### src/rtl/ff_pkg.sv
// Shared types and widths for the projectile slot arbiter.
package ff_pkg;

   localparam int unsigned CD_W = 8;

   typedef enum logic [1:0] {
      REQ_IDLE    = 2'd0,
      REQ_PENDING = 2'd1,
      REQ_COOL    = 2'd2
   } req_state_t;

   typedef enum logic {
      OWN_PLAYER = 1'b0,
      OWN_NPC    = 1'b1
   } owner_t;

endpackage

### src/rtl/shot_requester.sv
// One shooter: captures a fire edge, waits for a slot, then holds off for a frame-counted cooldown.
module shot_requester
   import ff_pkg::*;
#(
   parameter int unsigned COOLDOWN_FRAMES = 8
) (
   input  logic Clk,
   input  logic Reset,
   input  logic req,
   input  logic enable,
   input  logic grant,
   input  logic frame_tick,
   output logic pending,
   output logic cool
);

   req_state_t      state, state_nx;
   logic [CD_W-1:0] cnt, cnt_nx;
   logic            req_q;
   logic            req_rise;

   assign req_rise = req & ~req_q;

   // Previous req level; always tracks so a held level never re-fires after a drop.
   always_ff @(posedge Clk or negedge Reset) begin
      if (!Reset) req_q <= 1'b0;
      else        req_q <= req;
   end

   // State, cooldown counter and registered status flags.
   always_ff @(posedge Clk or negedge Reset) begin
      if (!Reset) begin
         state   <= REQ_IDLE;
         cnt     <= '0;
         pending <= 1'b0;
         cool    <= 1'b0;
      end else begin
         state   <= state_nx;
         cnt     <= cnt_nx;
         pending <= (state_nx == REQ_PENDING);
         cool    <= (cnt_nx != '0);
      end
   end

   // Next state: edges outside IDLE are dropped; the counter saturates at zero.
   always_comb begin
      state_nx = state;
      cnt_nx   = cnt;
      if (!enable) begin
         state_nx = REQ_IDLE;
         cnt_nx   = '0;
      end else begin
         case (state)
            REQ_IDLE: begin
               if (req_rise) state_nx = REQ_PENDING;
            end
            REQ_PENDING: begin
               if (grant) begin
                  state_nx = REQ_COOL;
                  cnt_nx   = CD_W'(COOLDOWN_FRAMES);
               end
            end
            REQ_COOL: begin
               if (frame_tick && (cnt != '0)) cnt_nx = cnt - CD_W'(1);
               if (cnt_nx == '0) state_nx = REQ_IDLE;
            end
            default: begin
               state_nx = REQ_IDLE;
               cnt_nx   = '0;
            end
         endcase
      end
   end

endmodule

### src/rtl/proj_slot_arbiter.sv
// Shares a pool of projectile slots between the player and NPC shooters, one launch per cycle.
module proj_slot_arbiter
   import ff_pkg::*;
#(
   parameter int unsigned NUM_SLOTS       = 4,
   parameter int unsigned COOLDOWN_FRAMES = 8
) (
   input  logic                 Clk,
   input  logic                 Reset,
   input  logic                 frame_clk,
   input  logic                 enable,
   input  logic                 player_req,
   input  logic                 npc_req,
   input  logic [NUM_SLOTS-1:0] slot_done,
   output logic [NUM_SLOTS-1:0] slot_launch,
   output logic [NUM_SLOTS-1:0] slot_owner,
   output logic [NUM_SLOTS-1:0] slot_busy,
   output logic                 player_grant,
   output logic                 npc_grant,
   output logic                 player_cool,
   output logic                 npc_cool
);

   logic                 fs1, fs2, fs3;
   logic                 frame_tick;
   logic [NUM_SLOTS-1:0] free_slots;
   logic [NUM_SLOTS-1:0] lowest_free;
   logic                 any_free;
   logic                 player_pend, npc_pend;
   logic                 player_grant_c, npc_grant_c;
   logic [NUM_SLOTS-1:0] launch_c;
   logic [NUM_SLOTS-1:0] done_valid;
   owner_t               rr_ptr, rr_ptr_nx;

   // Two-flop sync of VGA_VS plus one more stage for rising-edge detection.
   always_ff @(posedge Clk or negedge Reset) begin
      if (!Reset) {fs3, fs2, fs1} <= 3'b000;
      else        {fs3, fs2, fs1} <= {fs2, fs1, frame_clk};
   end

   assign frame_tick  = fs2 & ~fs3;
   assign free_slots  = ~slot_busy;
   assign lowest_free = free_slots & (~free_slots + NUM_SLOTS'(1));
   assign any_free    = |free_slots;
   assign done_valid  = slot_done & slot_busy;

   shot_requester #(.COOLDOWN_FRAMES(COOLDOWN_FRAMES)) u_player (
      .Clk        (Clk),
      .Reset      (Reset),
      .req        (player_req),
      .enable     (enable),
      .grant      (player_grant_c),
      .frame_tick (frame_tick),
      .pending    (player_pend),
      .cool       (player_cool)
   );

   shot_requester #(.COOLDOWN_FRAMES(COOLDOWN_FRAMES)) u_npc (
      .Clk        (Clk),
      .Reset      (Reset),
      .req        (npc_req),
      .enable     (enable),
      .grant      (npc_grant_c),
      .frame_tick (frame_tick),
      .pending    (npc_pend),
      .cool       (npc_cool)
   );

   // Grant selection: a lone requester always wins; a tie goes to the pointer, which then flips.
   always_comb begin
      player_grant_c = 1'b0;
      npc_grant_c    = 1'b0;
      rr_ptr_nx      = rr_ptr;
      if (enable && any_free) begin
         if (player_pend && npc_pend) begin
            player_grant_c = (rr_ptr == OWN_PLAYER);
            npc_grant_c    = (rr_ptr == OWN_NPC);
            rr_ptr_nx      = (rr_ptr == OWN_PLAYER) ? OWN_NPC : OWN_PLAYER;
         end else begin
            player_grant_c = player_pend;
            npc_grant_c    = npc_pend;
         end
      end
      launch_c = (player_grant_c || npc_grant_c) ? lowest_free : '0;
   end

   // Round-robin pointer survives enable drops; only reset clears it.
   always_ff @(posedge Clk or negedge Reset) begin
      if (!Reset) rr_ptr <= OWN_PLAYER;
      else        rr_ptr <= rr_ptr_nx;
   end

   // Slot occupancy, ownership and launch pulses; a released slot reads back as player-owned.
   always_ff @(posedge Clk or negedge Reset) begin
      if (!Reset) begin
         slot_busy    <= '0;
         slot_owner   <= '0;
         slot_launch  <= '0;
         player_grant <= 1'b0;
         npc_grant    <= 1'b0;
      end else if (!enable) begin
         slot_busy    <= '0;
         slot_owner   <= '0;
         slot_launch  <= '0;
         player_grant <= 1'b0;
         npc_grant    <= 1'b0;
      end else begin
         slot_busy    <= (slot_busy & ~done_valid) | launch_c;
         slot_owner   <= (slot_owner & ~done_valid) | (npc_grant_c ? launch_c : '0);
         slot_launch  <= launch_c;
         player_grant <= player_grant_c;
         npc_grant    <= npc_grant_c;
      end
   end

endmodule
### config.mk
export PLATFORM = asap7
export DESIGN_NAME = proj_slot_arbiter
export DESIGN_NICKNAME = d
export VERILOG_FILES = /design/src/rtl/ff_pkg.sv /design/src/rtl/shot_requester.sv /design/src/rtl/proj_slot_arbiter.sv
export SDC_FILE = /design/constraint.sdc
export NUM_CORES = 1
export LEC_CHECK = 0
export ABC_AREA = 0
export BUFFER_PORTS_ARGS = -buffer_cell BUFx2_ASAP7_75t_R
export CAP_MARGIN = 20
export CELL_PAD_IN_SITES_DETAIL_PLACEMENT = 0
export CELL_PAD_IN_SITES_GLOBAL_PLACEMENT = 1
export CORE_MARGIN = 1
export CORE_UTILIZATION = 52
export CORNER = TC
export CTS_CLUSTER_SIZE = 8
export DETAILED_ROUTE_END_ITERATION = 6
export GPL_ROUTABILITY_DRIVEN = 0
export PLACE_DENSITY_LB_ADDON = 0.1
export SETUP_SLACK_MARGIN = 2.0
export SLEW_MARGIN = 20
export SYNTH_ARGS = -nofsm -noshare
export SYNTH_HDL_FRONTEND = slang
export SYNTH_SLANG_ARGS = --single-unit
### constraint.sdc
# times in ps, capacitances in fF
create_clock -name Clk -period 610 [get_ports Clk]
set_clock_uncertainty 20 [all_clocks]
set_input_delay 0 -clock Clk [delete_from_list [all_inputs] [get_ports Clk]]
set_output_delay 0 -clock Clk [all_outputs]
set_load 2 [all_outputs]
==> out/qor.yml, run 1 <==
die_w_um: 10.35
cpPeakStageDelay_ps: 91
synth_cell_types: 33
clock_latency_ps: 56
initial_utilization: 0.5379
cp_data_required_time_ps: 629
power_frac_seq: 0.456
grt_pass1_vias: 2470
hold_class: "in -> reg"
async_flop_share: 1.000
tightest_slew_ps: 184.2
hold_violations: 0
cts-htree-levels: 2
die_h_um: 10.35
synthCells: 254
reg2reg_from: "u_npc.cnt[0]"
outcome: "completed"
fin_crit_sh: 0.6015
rsz0062_at_grt: "false"
reg2reg_to: "u_npc.state[1]"
vias_per_cell: 6.588
r2r_cells: 6
post-route-util: 0.6589
cp.arrival_ps: 386
slew_headroom: 0.4244
path_max_fanout: 10
die_area_um2: 107.1
ys_warn_count: 1
comb_power_share: 0.234
multi_input_area_um2: 17.71
drt_pass1_iterations: 3
maxCapViolCount: 0
finalWirelength_um: 727
gr-total-overflow: 0
tns_ps: 0
cp_slowest_cell: "DFFASRHQNx1"
io_buffers: 25
crit_chain: "AND4x2 > AOI211x1 > NAND2x1 > XNOR2x2 > OA31x2 > OA21x2"
cellLeakagePower_nw: 35.17
wl_m4_um: 72
seq_area_frac_synth: 0.4394
cts_max_path_buffers: 2
path_clk_slew_ps: 42
syn_area_um2: 36.23
powerDensity_mw_per_mm2: 2789
track_usage: 0.08190
rows: 30
holdWs_ps: 2.739
synth_top_area_frac: 0.4394
hold_depth: 6
clock_sinks: 42
fmax_ghz: 2.725
synthTopCellsByArea: "DFFASRHQNx1, OA21x2, INVx1, NOR2x1, AND3x1"
ys_ff_latch: 42
diodes: 0
core_um2: 67.36
switching_power_mw: 0.04728
final_net_count: 370
dp_hpwl_um: 477.3
io_pins: 26
route.detailed.drc: 0
ir_drop_uv: 954.3
wl_m2_um: 263
cts_setup_buffers: 0
layout-drive-gt1-share: 0.4056
min_to: "fs1"
postRouteAntennaNets: 0
initialDrtViolationCount: 62
critPathLaunchType: "flop"
num_vias: 2767
end_kind: "flop"
nFillCells: 343
cpLargestDelayFamily: "compound AO/OA/AOI/OAI gates"
cts_tree: "done"
swShare: 0.3820
area_growth_syn_to_layout_pct: 22.50
crit_type: "reg -> reg"
seq_area_um2: 15.92
ctsRootBufferMaster: "BUFx2"
route.m3.wl_um: 380
crit_buf_inv: 0
slew_viol_final: 0
period_needed_ps: 366.9
grt_max_degree: 43
wl_per_cell_um: 1.731
rrSetupSlack_ps: 243
grt_pass1_wl_um: 1142
worstHoldStart: "frame_clk"
finalSetupViolations: 0
ys.flop_type: "DFFASRHQNx1"
synth_top_area_cell: "DFFASRHQNx1"
cts_buffers: 5
pwr-share-clk: 0.310
avgSynthCellArea_um2: 0.1426
p_int_mw: 0.07646
## registers in the layout (all words and copies together) (netlist names)
| register | cells |
|---|---|
| slot_owner | 4 |
| slot_busy | 4 |
| npc_grant | 1 |
| slot_launch | 4 |
| fs3 | 1 |
| u_npc.req_q | 1 |
| rr_ptr | 1 |
| u_player.cool | 1 |
| player_grant | 1 |
| u_player.cnt | 8 |
| u_npc.cool | 1 |
| fs2 | 1 |
| u_player.pending | 1 |
| u_player.state | 1 |
| u_player.req_q | 1 |
| u_npc.cnt | 8 |
| fs1 | 1 |
| u_npc.state | 2 |
## logic make-up after synthesis
logic type | after synthesis | synth area share
flip-flops | 42 | 0.4394
AND/OR/NAND/NOR | 86 | 0.2278
AO/OA/AOI/OAI | 74 | 0.2479
buffers and inverters | 48 | 0.07042
other | 1 | 0.001207
XOR/XNOR | 3 | 0.01328
## synth_stat cells, types with 2 or more instances
library cell / n
OA21x2: 27
XNOR2x2: 3
OAI21x1: 4
AND4x1: 6
NAND3x1: 4
AOI21x1: 8
INVx1: 38
OR2x2: 8
BUFx6f: 2
BUFx2: 7
OR3x1: 2
NOR2x1: 19
AO21x1: 8
AND4x2: 3
AND3x1: 16
OA31x2: 4
AO22x1: 3
OR4x1: 2
OA22x2: 3
AND5x1: 5
NAND2x1: 9
DFFASRHQNx1: 42
OA211x2: 9
AND2x2: 11
AOI211x1: 3
## placed cells by master (no fill, tap or decap), types with 2 or more instances in the layout
master	instances
AND4x2	3
OA31x2	4
AND5x1	5
INVx4	2
AND2x2	11
OR2x2	8
OA211x2	9
NAND2x1	9
OAI21x1	4
AOI211x1	3
OR3x1	2
BUFx2	73
XNOR2x2	3
TIEHIx1	42
OR4x1	2
INVx1	38
AOI21x1	8
AND4x1	6
DFFASRHQNx1	42
NAND3x1	4
AND3x1	16
OA22x2	3
AO21x1	8
OA21x2	27
AO22x1	3
NOR2x1	19
## what timing repair did
| item | CTS | global route |
|---|---|---|
| gates resized for setup | 0 | 0 |
| endpoints found under the hold margin | 68 | 1 |
| hold buffers | 42 | 1 |
| setup endpoints to repair | 0 | 0 |
## metrics by stage
step	instances	total power, mW	instance area, um^2	setup slack [ps]
3_3_place_gp	370	0.08258	40.71	254.7
4_1_cts	419	0.1234	44.31	247.4
6_report	420	0.1238	44.38	243.1
2_1_floorplan	295	0.07723	38.02	270.4
3_5_place_dp	370	0.08271	40.71	251.0
5_1_grt	420	0.1270	44.38	233.9
## per-layer routing
layer  GRT usage  part of all wire  vias to the layer above
M7             0                 0                        -
M6             0                 0                        0
M5       0.01663             0.015                        0
M4       0.03012             0.099                       13
M3        0.1730              0.52                      161
M2        0.1785              0.36                     1548
M1             -                 -                     1045
## worst reg2reg max path, stage by stage (launching register included)
cell	delay [ps]
DFFASRHQNx1	91
AND4x2	55
AOI211x1	66
NAND2x1	40
XNOR2x2	32
OA31x2	27
OA21x2	20
## power groups by stage
stage / Combinational, mW / Sequential [mW] / Clock [mW]
after floorplan: 0.0200 / 0.0572 / 0
after global placement: 0.0243 / 0.0583 / 0
after detailed placement: 0.0243 / 0.0584 / 0
after CTS: 0.0286 / 0.0564 / 0.0383
after global routing: 0.0303 / 0.0567 / 0.0400
final: 0.0290 / 0.0564 / 0.0383
## worst max path at each step
stage | start | endpoint | slack, ps | depth (start not counted)
floorplan | u_player.cnt[0] | u_player.cool | 270 | 7
global placement | u_player.cnt[0] | u_player.cool | 255 | 6
detailed placement | u_player.cnt[0] | u_player.cool | 251 | 6
CTS | u_npc.cnt[0] | u_npc.state[1] | 247 | 6
global route | u_npc.cnt[0] | u_npc.state[1] | 234 | 6
finish | u_npc.cnt[0] | u_npc.state[1] | 243 | 6
## layout make-up
type | instances | share of cell area
Tie cell | 42 | 0.04139
Clock inverter | 2 | 0.003942
Clock buffer | 5 | 0.008213
Tap cell | 60 | 0.03942
Timing Repair Buffer | 68 | 0.1117
Inverter | 38 | 0.03745
Sequential cell | 42 | 0.3587
Multi-Input combinational cell | 163 | 0.3991
(Power assumes the default switching activity.)
==> run 2: changes to the inputs <==
- ABC_AREA: 0 -> 1
- CORE_UTILIZATION: 52 -> 43
- clock period: 610 -> 326 ps (I/O delays scaled with it)
==> run 2 against run 1 <==
Compared with the run above:
- the flow now finishes with violations (hold timing)
- sequential cell count is the same
- hold slack lost 3.5 ps
- critical path depth grew 3
- sequential power grew 83%
- critical endpoint is now u_npc.cool
- largest power group unchanged
==> out/qor.yml, run 2 <==
outcome: "complete, but fails checks"
violations: "hold timing"
fin_crit_sh: 0.9538  # +0.3523
finalWirelength_um: 720  # -0.96%
num_vias: 2787  # +0.72%
holdWs_ps: -0.7397  # -3.479 ps
crit_type: "reg -> reg"
synth_top_area_frac: 0.4107  # -0.02876
grt_pass1_wl_um: 1227  # +7.4%
ys.flop_type: "DFFASRHQNx1"
maxCapViolCount: 0  # unchanged
seq_area_frac_synth: 0.4107  # -0.02876
cellLeakagePower_nw: 41.55  # +18%
ys_warn_count: 1  # unchanged
rrSetupSlack_ps: 15  # -228 ps
core_um2: 86.75  # +29%
grt_pass1_vias: 2782  # +13%
cts_buffers: 5  # unchanged
setup_slack_ps: 15.06  # -228.0 ps
clock_sinks: 42  # unchanged
final_common_cell: "BUFx2"
synth_top_area_cell: "DFFASRHQNx1"
initialDrtViolationCount: 50  # -19%
initial_utilization: 0.4469  # -0.09098
period_needed_ps: 310.9  # -55.97 ps
fmax_ghz: 3.216  # +18%
ctsResizeCount: 0  # unchanged
grt_max_degree: 43  # unchanged
slew_viol_final: 0  # unchanged
synth_common_cells: "NOR2x1, DFFASRHQNx1, INVx1"
track_usage: 0.07043  # -0.01147
hold_class: "in -> async"
path_max_fanout: 7  # -3
placed_area_um2: 45.45  # +12%
tightest_slew_ps: 181.8  # -2.358 ps
async_flop_share: 1.000  # unchanged
dp_hpwl_um: 527.7  # +11%
clock_latency_ps: 57  # about the same
cts_max_path_buffers: 2  # unchanged
cp_data_required_time_ps: 345  # -284 ps
gr-total-overflow: 0  # unchanged
yosysMostFrequentCell: "NOR2x1"
critPathLaunchType: "flop"
powerDensity_mw_per_mm2: 5012  # +80%
vias_per_cell: 5.699  # -13%
die_w_um: 11.50  # +11%
reg.largest.list: "u_npc.cnt: 8 flops, u_player.cnt: 8 flops"
die_area_um2: 132.1  # +23%
diodes: 0  # unchanged
route.detailed.drc: 0  # unchanged
cp.arrival_ps: 329  # -56 ps
area_growth_syn_to_layout_pct: 29.07
ctsRootBufferMaster: "BUFx2"
synthCells: 283  # +11%
synth_cell_types: 30  # -9.1%
ir_drop_uv: 1715  # +80%
hold_violations: 2  # +2
io_pins: 26  # unchanged
end_kind: "flop"
io_buffers: 25  # unchanged
cts-htree-levels: 2  # unchanged
cts_tree: "done"
syn_area_um2: 38.77  # +7.0%
tns_ps: 0  # unchanged
rows: 34  # +13%
wl_per_cell_um: 1.472  # -15%
layout_common_cells: "BUFx2, NOR2x1, INVx1, DFFASRHQNx1, TIEHIx1"
final_net_count: 430  # +16%
postRouteAntennaNets: 0  # unchanged
die_h_um: 11.50  # +11%
final_area_um2: 50.04  # +13%
finalSetupViolations: 0  # unchanged
pre_cts_slack_ps: 4.579  # -246.4 ps
avgSynthCellArea_um2: 0.1370  # -4.0%
slew_headroom: 0.4318  # +0.007368
rsz0062_at_grt: "false"
design_power_total_mw: 0.2508  # +100%
path_clk_slew_ps: 41  # about the same
layout-drive-gt1-share: 0.3610  # -0.04451
ys_ff_latch: 42  # unchanged
nFillCells: 488  # +42%
drt_pass1_iterations: 4  # +1
synthTopCellsByArea: "DFFASRHQNx1, NOR2x1, AOI21x1, NAND2x1, INVx1"
## run 2: logic make-up after synthesis
group / share of synthesized area
and+or+nand+nor: 0.2851
AOI/OAI and AO/OA: 0.2001
buffers and inverters: 0.07785
DFF: 0.4107
xor gates and xnor gates: 0.02520
other: 0.001128
## run 2: report_power, final
part / internal, mW / switching, mW
combinational: 0.0255 / 0.0372
sequential: 0.0986 / 0.00406
clock: 0.0334 / 0.0520
## run 2: worst paths after layout
| kind | startpoint | endpoint | cells after the start |
|---|---|---|---|
| max in group asynchronous | Reset | u_npc.cnt[6] | 4 |
| min in group Clk | npc_req | u_npc.req_q | 6 |
| worst max-delay path | slot_busy[2] | u_npc.cool | 9 |
| worst max register to register | slot_busy[2] | u_npc.cool | 9 |
| worst min-delay path | Reset | slot_owner[3] | 4 |
| worst min register to register | fs1 | fs2 | 1 |
## run 2: metal layers
metal  vias up  wire length, um  global-route usage
M1        1119                -                   -
M2        1543              265              0.1449
M3         100              393              0.1563
M4          25               40             0.01833
M5           0               21             0.02146
M6           0                0                   0
M7           -                0                   0
## run 2: what timing repair did
action                                 4_1_cts  5_1_grt
endpoints found under the hold margin       59        1
hold buffers                                45        1
setup endpoints to repair                    2        2
pin swaps                                    0        3
setup buffers                                1        4
## run 2: critical path, cell delays in order (launching register included)
cell,delay (ps)
DFFASRHQNx1,78
NOR2x1,23
AOI21x1,32
NAND2x2,25
INVx3,20
OA21x2,27
AOI21x1,13
AOI21x1,22
NOR2x2,20
NAND2x2,11
## run 2: layout make-up
class,instances,area (um^2),share of cell area
clock buffers,7,0.6415,0.01282
flip-flops and latches,42,15.92,0.3182
multi-input cells,184,19.79,0.3954
inverters,50,2.435,0.04866
clock inverters,1,0.1021,0.002040
well taps,68,1.983,0.03963
tie cells,42,1.837,0.03671
repair buffers,95,7.334,0.1466
## run 2: per-stage QoR
stage                     cells  hold WS, ps    util
after floorplan             324       -41.16       -
after detailed placement    430       -14.51  0.5239
after global routing        489        1.008  0.5768
after global placement      430       -14.48  0.5239
final                       489      -0.7397  0.5768
after CTS                   484       0.4413  0.5713
==> run 3: changes to the inputs <==
- CORE_MARGIN: 1 -> 2.5
==> run 3 against run 2 <==
Compared with the run above:
- the run now ends clean
- via count fell by 2.3%
- highest routed layer unchanged
- critical endpoint unchanged
- first-iteration DRC count shrank 56%
- combinational power hardly changed
- largest power group unchanged
- core utilization is the same
- largest cell class unchanged
- non-clock buffer count unchanged
==> out/qor.yml, run 3 (same netlist as run 2, synthesis figures left out) <==
finalSetupViolations: 0  # unchanged
final_common_cell: "BUFx2"
layout_common_cells: "BUFx2, NOR2x1, INVx1, DFFASRHQNx1, TIEHIx1"
rsz0062_at_grt: "false"
grt_max_degree: 43  # unchanged
io_pins: 26  # unchanged
wl_m2_um: 279  # +5.3%
drt_pass1_iterations: 3  # -1
grt_pass1_wl_um: 1257  # +2.4%
cts_buffers: 5  # unchanged
die_h_um: 14.50  # +26%
ctsRootBufferMaster: "BUFx2"
multi_input_area_um2: 19.79  # unchanged
dp_hpwl_um: 556.4  # +5.4%
route.detailed.drc: 0  # unchanged
cp_num_cells: 9  # unchanged
wl_per_cell_um: 1.528  # +3.8%
core_um2: 86.75  # unchanged
outcome: "completed"
ctsResizeCount: 0  # unchanged
tns_ps: 0  # unchanged
vias_per_cell: 5.571  # -2.3%
cts_tree: "done"
seq_area_um2: 15.92  # unchanged
maxCapViolCount: 0  # unchanged
end_kind: "flop"
powerDensity_mw_per_mm2: 5042  # +0.60%
tightest_slew_ps: 192.9  # +11.06 ps
clock_latency_ps: 58  # about the same
rows: 34  # unchanged
cp.arrival_ps: 330  # about the same
die_area_um2: 210.1  # +59%
cp_slowest_cell: "DFFASRHQNx1"
cp_data_required_time_ps: 345  # about the same
min_to: "u_npc.req_q"
fin_crit_sh: 0.9517  # -0.002071
track_usage: 0.04499  # -0.02545
reg.largest.list: "u_npc.cnt: 8 flops, u_player.cnt: 8 flops"
cpLargestDelayFamily: "compound AO/OA/AOI/OAI gates"
hold_depth: 6
postRouteAntennaNets: 0  # unchanged
reg2reg_to: "u_npc.cool"
cellLeakagePower_nw: 41.41  # -0.33%
io_buffers: 25  # unchanged
final_net_count: 430  # unchanged
crit_chain: "INVx3 > NAND2x2 > AOI21x1 > BUFx6f > XOR2x1 > AOI22x1 > OAI21x1 > NOR2x2 > NAND2x2"
path_max_fanout: 8  # +1
path_clk_slew_ps: 45  # +3 ps
reg2reg_from: "fs2"
grt_pass1_vias: 2708  # -2.7%
nFillCells: 505  # +3.5%
cpPeakStageDelay_ps: 72  # -6 ps
worstHoldStart: "npc_req"
finalWirelength_um: 747  # +3.8%
layout-drive-gt1-share: 0.3610  # unchanged
initial_utilization: 0.4469  # unchanged
route.m3.wl_um: 388  # -1.3%
clock_sinks: 42  # unchanged
initialDrtViolationCount: 22  # -56%
cts-htree-levels: 2  # unchanged
cts_max_path_buffers: 2  # unchanged
slew_headroom: 0.3972  # -0.03456
period_needed_ps: 310.3  # -0.6753 ps
hold_violations: 0  # -2
crit_type: "reg -> reg"
rrSetupSlack_ps: 16  # about the same
pre_cts_slack_ps: 4.491  # -0.08795 ps
wl_m4_um: 58  # +45%
diodes: 0  # unchanged
die_w_um: 14.50  # +26%
crit_buf_inv: 2  # +1
crit_top_cell: "NAND2x2"
slew_viol_final: 0  # unchanged
ir_drop_uv: 2226  # +30%
setup_slack_ps: 15.74  # +0.6753 ps
critPathLaunchType: "flop"
area_growth_syn_to_layout_pct: 29.07  # unchanged
num_vias: 2724  # -2.3%
r2r_cells: 9  # unchanged
gr-total-overflow: 0  # unchanged
fmax_ghz: 3.223  # +0.22%
hold_class: "in -> reg"
[run 3: cell count changes in the layout (fill, tap and decap cells not counted)]
| cell | change |
|---|---|
| INVx4 | +1 |
| BUFx3 | -1 |
[run 3: how the worst max path moves through the flow]
stage	startpoint	endpoint	slack (ps)
6_report	fs2	u_npc.cool	16
5_1_grt	u_player.cnt[1]	u_player.cool	2
4_1_cts	u_player.cnt[1]	u_player.cool	8
3_5_place_dp	slot_busy[0]	u_player.cool	4
3_3_place_gp	u_npc.cnt[2]	u_npc.cool	6
2_1_floorplan	u_player.cnt[0]	u_player.cool	11
[run 3: worst reg2reg max path, delay by kind of cell (launching register included)]
family          cells  stage delay [ps]
xor+xnor            1               23
compound gates      3               81
buf+inv             2               45
flops               1               72
simple gates        3               52
[run 3: what timing repair did]
item,4_1_cts,5_1_grt
hold endpoints to repair,58,1
setup buffers,2,2
pin swaps,0,3
endpoints found under the setup margin,2,2
hold buffers,46,1
[run 3: through the flow]
step / power, mW / cell area (um^2) / utilization / cells / hold slack [ps]
after floorplan: 0.1468 / 40.56 / - / 324 / -41.16
after global placement: 0.1598 / 45.45 / 0.5239 / 430 / -14.44
after detailed placement: 0.1599 / 45.45 / 0.5239 / 430 / -14.20
after CTS: 0.2540 / 49.79 / 0.5740 / 486 / 0.3993
after global routing: 0.2620 / 50.04 / 0.5768 / 489 / 1.397
final: 0.2523 / 50.04 / 0.5768 / 489 / 3.400
[run 3: report_power, final]
group	switching, mW	internal, mW	total (mW)
Clock	0.0546	0.0321	0.0866
Sequential	0.00408	0.0986	0.103
Combinational	0.0372	0.0258	0.0630
[run 3: cell type report]
| cell class | count | area share |
|---|---|---|
| Timing Repair Buffer | 95 | 0.1463 |
| Tap cell | 68 | 0.03963 |
| Multi-Input combinational cell | 184 | 0.3954 |
| Clock buffer | 6 | 0.01136 |
| Inverter | 50 | 0.04866 |
| Sequential cell | 42 | 0.3182 |
| Clock inverter | 2 | 0.003788 |
| Tie cell | 42 | 0.03671 |
[run 3: routing by layer]
layer / part of all wire / vias to the layer above / GRT usage
M7: 0 / - / 0
M6: 0 / 0 / 0
M5: 0.027 / 0 / 0.01086
M4: 0.078 / 23 / 0.01553
M3: 0.52 / 102 / 0.09613
M2: 0.37 / 1480 / 0.09417
M1: - / 1119 / -
